`src/rtl/mips_ctrl_pkg.sv`:
```
// mips_ctrl_pkg: shared encodings for the multi-cycle MIPS controller (states, opcodes, functs, ALU codes).
package mips_ctrl_pkg;

    typedef enum logic [3:0] {
        S_FETCH   = 4'd0,
        S_DECODE  = 4'd1,
        S_MEMADR  = 4'd2,
        S_MEMRD   = 4'd3,
        S_MEMWB   = 4'd4,
        S_MEMWR   = 4'd5,
        S_RTYPEEX = 4'd6,
        S_RTYPEWB = 4'd7,
        S_BEQEX   = 4'd8,
        S_ADDIEX  = 4'd9,
        S_ADDIWB  = 4'd10,
        S_JEX     = 4'd11,
        S_BNEEX   = 4'd12
    } state_t;

    localparam logic [5:0] OP_LW    = 6'b100011;
    localparam logic [5:0] OP_SW    = 6'b101011;
    localparam logic [5:0] OP_RTYPE = 6'b000000;
    localparam logic [5:0] OP_BEQ   = 6'b000100;
    localparam logic [5:0] OP_ADDI  = 6'b001000;
    localparam logic [5:0] OP_J     = 6'b000010;
    localparam logic [5:0] OP_BNE   = 6'b000101;

    localparam logic [5:0] F_ADD = 6'b100000;
    localparam logic [5:0] F_SUB = 6'b100010;
    localparam logic [5:0] F_AND = 6'b100100;
    localparam logic [5:0] F_OR  = 6'b100101;
    localparam logic [5:0] F_SLT = 6'b101010;

    localparam logic [1:0] ALUOP_ADD   = 2'b00;
    localparam logic [1:0] ALUOP_SUB   = 2'b01;
    localparam logic [1:0] ALUOP_FUNCT = 2'b10;

    localparam logic [2:0] ALU_ADD = 3'b010;
    localparam logic [2:0] ALU_SUB = 3'b110;
    localparam logic [2:0] ALU_AND = 3'b000;
    localparam logic [2:0] ALU_OR  = 3'b001;
    localparam logic [2:0] ALU_SLT = 3'b111;

endpackage

```
`src/rtl/mips_alu_decoder.sv`:
```
// mips_alu_decoder: maps aluop/funct to alucontrol; funct_bad flags an unknown funct under funct-decode.
// Ports: aluop[1:0], funct[5:0] in; alucontrol[2:0], funct_bad out. Purely combinational.
module mips_alu_decoder
    import mips_ctrl_pkg::*;
(
    input  logic [1:0] aluop,
    input  logic [5:0] funct,
    output logic [2:0] alucontrol,
    output logic       funct_bad
);

    always_comb begin
        alucontrol = ALU_ADD;
        funct_bad  = 1'b0;
        if (aluop == ALUOP_SUB) begin
            alucontrol = ALU_SUB;
        end else if (aluop == ALUOP_FUNCT) begin
            case (funct)
                F_ADD:   alucontrol = ALU_ADD;
                F_SUB:   alucontrol = ALU_SUB;
                F_AND:   alucontrol = ALU_AND;
                F_OR:    alucontrol = ALU_OR;
                F_SLT:   alucontrol = ALU_SLT;
                default: funct_bad = 1'b1;
            endcase
        end
    end

endmodule

```
`src/rtl/mips_multicycle_ctrl.sv`:
```
// mips_multicycle_ctrl: Moore FSM sequencing the multi-cycle MIPS datapath (lw, sw, R-type, beq, addi, j).
// Ports: clk, reset (sync, active-low), op/funct from the IR, zero from the ALU; outputs are the datapath
// enables/selects, alucontrol, sticky illegal flag and state_dbg. Every output is held at 0 while reset==0.
// Optional: define CTRL_BNE_EN to add bne (op 000101) via the BNEEX state.
module mips_multicycle_ctrl
    import mips_ctrl_pkg::*;
(
    input  logic       clk,
    input  logic       reset,
    input  logic [5:0] op,
    input  logic [5:0] funct,
    input  logic       zero,
    output logic       pcen,
    output logic       irwrite,
    output logic       regwrite,
    output logic       memwrite,
    output logic       alusrca,
    output logic       iord,
    output logic       memtoreg,
    output logic       regdst,
    output logic [1:0] alusrcb,
    output logic [1:0] pcsrc,
    output logic [2:0] alucontrol,
    output logic       illegal,
    output logic [3:0] state_dbg
);

    state_t     state_q, state_d;
    logic       illegal_q, illegal_d;
    logic       kill_q, kill_d;
    logic       pcwrite, branch, bne, funct_bad;
    logic [1:0] aluop;
    logic [2:0] alu_ctl;

    mips_alu_decoder u_alu_dec (
        .aluop      (aluop),
        .funct      (funct),
        .alucontrol (alu_ctl),
        .funct_bad  (funct_bad)
    );

    always_comb begin
        state_d   = S_FETCH;
        illegal_d = illegal_q;
        kill_d    = 1'b0;
        case (state_q)
            S_FETCH:   state_d = S_DECODE;
            S_DECODE:
                case (op)
                    OP_LW, OP_SW: state_d = S_MEMADR;
                    OP_RTYPE:     state_d = S_RTYPEEX;
                    OP_BEQ:       state_d = S_BEQEX;
                    OP_ADDI:      state_d = S_ADDIEX;
                    OP_J:         state_d = S_JEX;
`ifdef CTRL_BNE_EN
                    OP_BNE:       state_d = S_BNEEX;
`endif
                    default:      illegal_d = 1'b1;
                endcase
            S_MEMADR:  state_d = (op == OP_LW) ? S_MEMRD : S_MEMWR;
            S_MEMRD:   state_d = S_MEMWB;
            // An unknown funct is remembered so the following write-back is squashed.
            S_RTYPEEX: begin
                state_d   = S_RTYPEWB;
                kill_d    = funct_bad;
                illegal_d = illegal_q | funct_bad;
            end
            S_ADDIEX:  state_d = S_ADDIWB;
            default:   state_d = S_FETCH;
        endcase
    end

    // Moore decode; left at all-zero while reset is asserted.
    always_comb begin
        pcwrite  = 1'b0;
        branch   = 1'b0;
        bne      = 1'b0;
        irwrite  = 1'b0;
        regwrite = 1'b0;
        memwrite = 1'b0;
        alusrca  = 1'b0;
        iord     = 1'b0;
        memtoreg = 1'b0;
        regdst   = 1'b0;
        alusrcb  = 2'b00;
        pcsrc    = 2'b00;
        aluop    = ALUOP_ADD;
        if (reset) begin
            case (state_q)
                S_FETCH: begin
                    irwrite = 1'b1;
                    pcwrite = 1'b1;
                    alusrcb = 2'b01;
                end
                S_DECODE:  alusrcb = 2'b11;
                S_MEMADR, S_ADDIEX: begin
                    alusrca = 1'b1;
                    alusrcb = 2'b10;
                end
                S_MEMRD:   iord = 1'b1;
                S_MEMWB: begin
                    memtoreg = 1'b1;
                    regwrite = 1'b1;
                end
                S_MEMWR: begin
                    iord     = 1'b1;
                    memwrite = 1'b1;
                end
                S_RTYPEEX: begin
                    alusrca = 1'b1;
                    aluop   = ALUOP_FUNCT;
                end
                S_RTYPEWB: begin
                    regdst   = 1'b1;
                    regwrite = ~kill_q;
                end
                S_BEQEX: begin
                    alusrca = 1'b1;
                    aluop   = ALUOP_SUB;
                    pcsrc   = 2'b01;
                    branch  = 1'b1;
                end
`ifdef CTRL_BNE_EN
                // branch stays low here so a taken-on-equal path cannot fire for bne.
                S_BNEEX: begin
                    alusrca = 1'b1;
                    aluop   = ALUOP_SUB;
                    pcsrc   = 2'b01;
                    bne     = 1'b1;
                end
`endif
                S_ADDIWB:  regwrite = 1'b1;
                S_JEX: begin
                    pcsrc   = 2'b10;
                    pcwrite = 1'b1;
                end
                default: ;
            endcase
        end
    end

    assign pcen       = pcwrite | (branch & zero) | (bne & ~zero);
    assign alucontrol = reset ? alu_ctl : 3'b000;
    assign illegal    = reset & illegal_q;
    assign state_dbg  = reset ? state_q : 4'd0;

    always_ff @(posedge clk) begin
        if (!reset) begin
            state_q   <= S_FETCH;
            illegal_q <= 1'b0;
            kill_q    <= 1'b0;
        end else begin
            state_q   <= state_d;
            illegal_q <= illegal_d;
            kill_q    <= kill_d;
        end
    end

endmodule
```
`config.mk`:
```
export PLATFORM = asap7
export DESIGN_NAME = mips_multicycle_ctrl
export DESIGN_NICKNAME = d
export VERILOG_FILES = /design/src/rtl/mips_ctrl_pkg.sv /design/src/rtl/mips_alu_decoder.sv /design/src/rtl/mips_multicycle_ctrl.sv
export SDC_FILE = /design/constraint.sdc
export NUM_CORES = 1
export LEC_CHECK = 0
export BUFFER_PORTS_ARGS = -buffer_cell BUFx4_ASAP7_75t_R
export CORE_MARGIN = 1.2
export CORE_UTILIZATION = 44
export CORNER = BC
export CTS_BUF_LIST = BUFx16f_ASAP7_75t_R
export DETAILED_ROUTE_END_ITERATION = 8
export GPL_TIMING_DRIVEN = 0
export PLACE_DENSITY_LB_ADDON = 0.12
export RECOVER_POWER = 25
export SLEW_MARGIN = 20
export SYNTH_ARGS = -nofsm -noshare
export SYNTH_HDL_FRONTEND = slang
export SYNTH_SLANG_ARGS = --single-unit
```
`constraint.sdc`:
```
# times in ps, capacitances in fF
create_clock -name clk -period 160 [get_ports clk]
set_input_delay 8 -clock clk [delete_from_list [all_inputs] [get_ports clk]]
set_output_delay 8 -clock clk [all_outputs]
set_load 2 [all_outputs]
```
==> results of run 1 <==
-- layout make-up --
| class | instances | area, um^2 | share of cell area (%) |
|---|---|---|---|
| inverters | 13 | 0.685 | 3.90 |
| clock buffers | 3 | 0.962 | 5.47 |
| multi-input cells | 74 | 7.87 | 44.8 |
| plain buffers | 6 | 0.671 | 3.81 |
| repair buffers | 45 | 4.62 | 26.3 |
| well taps | 34 | 0.991 | 5.64 |
| flip-flops and latches | 6 | 1.78 | 10.1 |
-- registers in the layout (all words and copies together), names as in the netlist --
signal / cells
kill_q: 1
state_q: 4
illegal_q: 1
-- metrics by stage --
step | power, mW | util (%) | instance area, um^2 | setup slack [ps]
3_3_place_gp | 0.132 | 67.3 | 14.8 | -7.97
5_1_grt | 0.352 | 79.7 | 17.6 | -18.5
3_5_place_dp | 0.133 | 67.3 | 14.8 | -9.15
2_1_floorplan | 0.104 | - | 10.5 | 1.34
4_1_cts | 0.342 | 76.9 | 17.0 | -14.5
6_report | 0.344 | 79.7 | 17.6 | -14.7
-- worst max-delay path, stage by stage (launching register included) --
cell and delay (ps):
DFFHQNx2 47, BUFx3 25, XOR2x2 27, AND4x1 21, BUFx4 19
-- path summary, 6_finish.rpt --
check / slack, ps / to
max: -15 / iord
min: 6 / state_q[0]$_SDFF_PN0_
max reg2reg: 0.2 / illegal_q$_SDFFE_PN0P_
min reg2reg: 49 / illegal_q$_SDFFE_PN0P_
-- synth_stat cells (3+ instances only) --
| master | n |
|---|---|
| AND2x2 | 10 |
| AND3x1 | 13 |
| AND4x1 | 5 |
| AO21x1 | 6 |
| BUFx2 | 3 |
| BUFx6f | 3 |
| DFFHQNx1 | 6 |
| INVx1 | 10 |
| NAND2x1 | 6 |
| NOR2x1 | 3 |
| OA21x2 | 5 |
| OR3x1 | 5 |
| OR4x1 | 4 |
-- power by group --
| part | switching, mW | internal, mW | total, mW |
|---|---|---|---|
| Clock | 0.0351 | 0.170 | 0.205 |
| Combinational | 0.0345 | 0.0433 | 0.0778 |
| Sequential | 0.00100 | 0.0598 | 0.0608 |
-- repair_timing --
action / CTS / global route
hold buffers: 0 / 0
resized for setup: 17 / 5
setup buffers: 6 / 6
setup endpoints to repair: 13 / 13
cloned: 0 / 0
pin swaps: 3 / 5
-- routing by layer --
layer / share of wire [%] / wire [um] / vias up
M7: 0 / 0 / -
M1: - / - / 444
M6: 0 / 0 / 0
M2: 33 / 92 / 557
M5: 3.9 / 11 / 0
M4: 12 / 33 / 17
M3: 51 / 145 / 84
-- cells by family (layout without fill, tap and decap cells) --
| family | after synthesis | count (layout) |
|---|---|---|
| AND/OR/NAND/NOR | 52 | 52 |
| buffers and inverters | 19 | 67 |
| XOR/XNOR | 2 | 2 |
| flip-flops | 6 | 6 |
| AO/OA/AOI/OAI | 20 | 20 |
==> flow_summary_export.csv, run 1 <==
group,metric,value,unit
placement,dp.cells,166,
yosys,synth_xor_area_share,3.20,%
outcome,status,"complete, but fails checks",
floorplan,ios,35,
global_route,use_m2,13.3,%
routing,vias,1102,
critical_path,cp-start-kind,"flip-flop",
global_route,grt_pass1_wl,465,um
min_path,hold-path-cell-count,2,
timing,skew,0.542,ps
routing,postRouteAntennaNets,0,
critical_path,crit_arrival,167,ps
clock_network,clk_pin_slew,5,ps
min_path,worstHoldStart,"reset",
critical_path,reg2reg_from,"state_q[2]$_SDFF_PN0_",
timing,fin_crit,175,ps
timing,hold_viol_final,0,
yosys,synthFlopType,"DFFHQNx1",
critical_path,required,152,ps
run,max_cap_viol_count,0,
placement,place.gp.congestion,0.498,
global_route,grt_max_degree,11,
yosys,ys_warn_count,1,
yosys,yosys.area_share.simple,46.7,%
yosys,synth_nets,114,
clock_network,cts.sinks,6,
floorplan,initial_core_util,47.5,%
power_and_ir_drop,p_per_area,19600,mW/mm^2
yosys,synthArstFlopShare,0,%
timing,finalSetupViolCount,10,
finish,antenna_cells,0,
routing,dr.pass1.iters,3,
critical_path,critPathLaunch,"state_q[1]$_SDFF_PN0_",
routing,wl_per_cell,1.56,um
power_and_ir_drop,peakVddDrop,0.00884,V
global_route,grt_busiest_layer,"M3",
routing,drtIter0Drc,18,
finish,layout_common_cells,"BUFx4, AND3x1, BUFx3",
critical_path,r2r_cells,6,
yosys,synth_area_leaders,"DFFHQNx1, AND3x1, AND2x2",
yosys,synth_area,10.5,um^2
floorplan,die_w,7.28,um
clock_network,tritoncts,"done",
timing,setup_ws,-14.7,ps
outcome,violations,"setup timing",
yosys,ys_ff_latch,6,
finish,fin_cells,181,
timing,rsz0062_at_grt,"true",
global_route,grt_pass1_vias,1089,
floorplan,die_area,53.0,um^2
timing,slew_headroom,90.3,%
timing,fmaxAchievable,5730,MHz
timing,whs,6.07,ps
timing,tightest_slew,30.9,ps
timing,fin_setup_tns,-78.8,ps
placement,place.detailed.hpwl,211,um
clock_network,insertion_delay,26,ps
critical_path,critPathMaxFanout,10,
routing,routed_wl,283,um
clock_network,root_buffer,"BUFx16f",
timing,maxSlewViolCount,0,
yosys,synthAdderAreaFrac,0,%
min_path,hp-class,"in2reg",
finish,layout_commonest_cell,"BUFx4",
routing,drcViolationCount,0,
finish,areaGrowthSynthToFinish,67.7,%
global_route,overflow,0,
clock_network,clock_path_buffers,2,
yosys,postSynthCellCount,99,
yosys,avgSynthCellArea,0.106,um^2
global_route,track_usage,6.75,%
yosys,yosysUniqueCellTypes,29,
global_route,grt_util_m4,3.25,%
routing,viasPerCell,6.09,
floorplan,die_h,7.28,um
floorplan,num_rows,17,
finish,layout-drive-gt1-share,55.8,%
power_and_ir_drop,power_leakage,14.1,nW
yosys,seq_area_frac_synth,16.7,%
critical_path,endpoint_kind,"output port",
yosys,synth_top_area_share,16.7,%
placement,numPortBuffers,33,
clock_network,htreeDepth,1,
yosys,synth_comb_area_leader,"simple AND/OR/NAND/NOR gates",
clock_network,cts_buffers,3,
yosys,synth_top_cell_by_area,"DFFHQNx1",
global_route,use_m3,14.1,%
floorplan,core,22.1,um^2
critical_path,path_class,"reg2out",
finish,nets,164,
timing,post-route-period-util,109,%
finish,filler_cell_count,124,
yosys,synth_compound_area_share,21.1,%
(Power assumes the default switching activity.)
==> inputs of run 2 (changes only) <==
- CORE_UTILIZATION: 44 -> 45
- SLEW_MARGIN: 20 -> not set
- clock period: 160 -> 170 ps (I/O delays scaled with it)
==> run 2 against run 1 <==
Against the previous run: the run still ends with setup timing unresolved; total power down 7.1%; largest cell class unchanged; hold slack gained 0.89 ps; clock-buffer cell count unchanged; flip-flop and latch count stayed put; non-clock buffer count shrank 6.
==> flow_summary_export.csv, run 2 (synthesized netlist as in run 1, its figures left out) <==
group,metric,value,unit
critical_path,reg2reg_slack,5,ps
critical_path,reg2reg_from,"state_q[2]$_SDFF_PN0_",
routing,routed_wl,260,um
finish,nets,158,
routing,wl_m4,22,um
placement,dp_slack,0.344,ps
timing,skew,0.588,ps
floorplan,num_rows,17,
routing,dr.pass1.iters,3,
global_route,overflow,0,
timing,hold_viol_final,0,
critical_path,timing.critical_path.to,"regwrite",
power_and_ir_drop,p_clk_share,60.5,%
power_and_ir_drop,power.switching,0.0653,mW
finish,reg_top3,"state_q x4, illegal_q x1, kill_q x1",
floorplan,die_h,7.23,um
global_route,grt_max_degree,11,
finish,antenna_cells,0,
finish,areaGrowthSynthToFinish,61.2,%
outcome,violations,"setup timing",
routing,vias,1040,
timing,tightest_slew,38.2,ps
critical_path,crit_arrival,167,ps
timing,finalSetupViolCount,4,
routing,wirelength_m2,93,um
clock_network,htreeDepth,1,
critical_path,critPathMaxFanout,6,
outcome,status,"complete, but fails checks",
routing,wl_per_cell,1.49,um
run,max_cap_viol_count,0,
global_route,grt_pass1_vias,1010,
power_and_ir_drop,p_per_area,18900,mW/mm^2
routing,drcViolationCount,0,
power_and_ir_drop,sequentialPowerShare,17.9,%
timing,fmaxAchievable,5680,MHz
floorplan,ios,35,
critical_path,required,162,ps
clock_network,clock_path_buffers,2,
global_route,grt_pass1_wl,421,um
timing,slew_headroom,88.1,%
min_path,hp-class,"in2reg",
power_and_ir_drop,total_power,0.320,mW
power_and_ir_drop,peakVddDrop,0.00738,V
placement,place_area,14.8,um^2
routing,wl_m3,127,um
clock_network,clk_pin_slew,5,ps
clock_network,cts_buffers,3,
routing,drtIter0Drc,12,
timing,fin_crit,176,ps
finish,layout_commonest_cell,"BUFx4",
finish,layout-drive-gt1-share,53.2,%
finish,regMostFlops,"state_q",
global_route,track_usage,6.25,%
clock_network,root_buffer,"BUFx16f",
timing,rsz0062_at_grt,"true",
timing,whs,6.96,ps
floorplan,die_w,7.23,um
power_and_ir_drop,p_comb_share,21.6,%
floorplan,initial_core_util,48.1,%
routing,postRouteAntennaNets,0,
power_and_ir_drop,power_leakage,13.2,nW
power_and_ir_drop,switching_share,20.4,%
timing,maxSlewViolCount,0,
clock_network,cts.sinks,6,
timing,post-route-period-util,104,%
power_and_ir_drop,intPower,0.254,mW
routing,viasPerCell,5.94,
placement,place.detailed.hpwl,204,um
clock_network,ctsHoldBuffers,0,
timing,setup_ws,-5.97,ps
floorplan,core,21.8,um^2
critical_path,cp-start-kind,"flip-flop",
clock_network,tritoncts,"done",
critical_path,endpoint_kind,"output port",
critical_path,critPathLaunch,"state_q[1]$_SDFF_PN0_",
finish,final_core_utilization,77.5,%
critical_path,path_class,"reg2out",
critical_path,timing.rr.end,"illegal_q$_SDFFE_PN0P_",
finish,largest_register_ffs,4,
critical_path,r2r_cells,6,
finish,fin_area,16.9,um^2
finish,layout_common_cells,"BUFx4, AND3x1, INVx1",
floorplan,die_area,52.2,um^2
clock_network,insertion_delay,26,ps
placement,numPortBuffers,33,
placement,place.gp.congestion,0.467,
## run 2: changes by cell type in the layout (fill, tap and decap cells not counted), sizes merged
cell / change
BUF: -6
## run 2: cell type report
cell class	instances	area (um^2)
multi-input combinational	74	7.76
fill	121	4.91
timing repair buffer	39	4.05
sequential	6	1.76
tap	34	0.991
clock buffer	3	0.962
buffer	6	0.729
inverter	13	0.642
## run 2: metrics by stage
step | std cells | TNS, ps
2_1_floorplan | 99 | 0
3_3_place_gp | 166 | -0.173
3_5_place_dp | 166 | 0
4_1_cts | 173 | -14.0
5_1_grt | 175 | -37.6
6_report | 175 | -16.8
## run 2: worst min-delay path by stage
stage | from | to | slack (ps) | depth (start not counted)
after floorplan | funct[5] | kill_q$_SDFF_PN0_ | 21 | 2
after global placement | reset | state_q[0]$_SDFF_PN0_ | 33 | 2
after detailed placement | reset | state_q[0]$_SDFF_PN0_ | 33 | 2
after CTS | reset | state_q[0]$_SDFF_PN0_ | 6 | 2
after global routing | reset | state_q[0]$_SDFF_PN0_ | 7 | 2
final | reset | state_q[0]$_SDFF_PN0_ | 7 | 2
## run 2: power by group through the flow
stage | sequential [mW] | combinational, mW | clock (mW)
floorplan | 0.0579 | 0.0402 | 0
global placement | 0.0580 | 0.0659 | 0
detailed placement | 0.0580 | 0.0665 | 0
CTS | 0.0573 | 0.0684 | 0.195
global route | 0.0574 | 0.0718 | 0.197
finish | 0.0573 | 0.0690 | 0.193
## run 2: timing repair
item | CTS | global route
setup buffers | 4 | 2
setup endpoints to repair | 8 | 8
gates resized for setup | 13 | 2
pin swaps | 4 | 2
## run 2: worst max-delay path: stages, from the launching register on
cell      delay, ps
DFFHQNx2         52
AND2x2           25
AO21x1           17
AND3x1           12
OA21x2           16
BUFx4            19
## run 2: layer usage
layer	global-route usage, %	share of wire (%)	vias to the layer above
M1	-	-	432
M2	12.3	36	514
M3	12.4	49	69
M4	2.52	8.5	25
M5	3.42	6.2	0
M6	0	0	0
M7	0	0	-
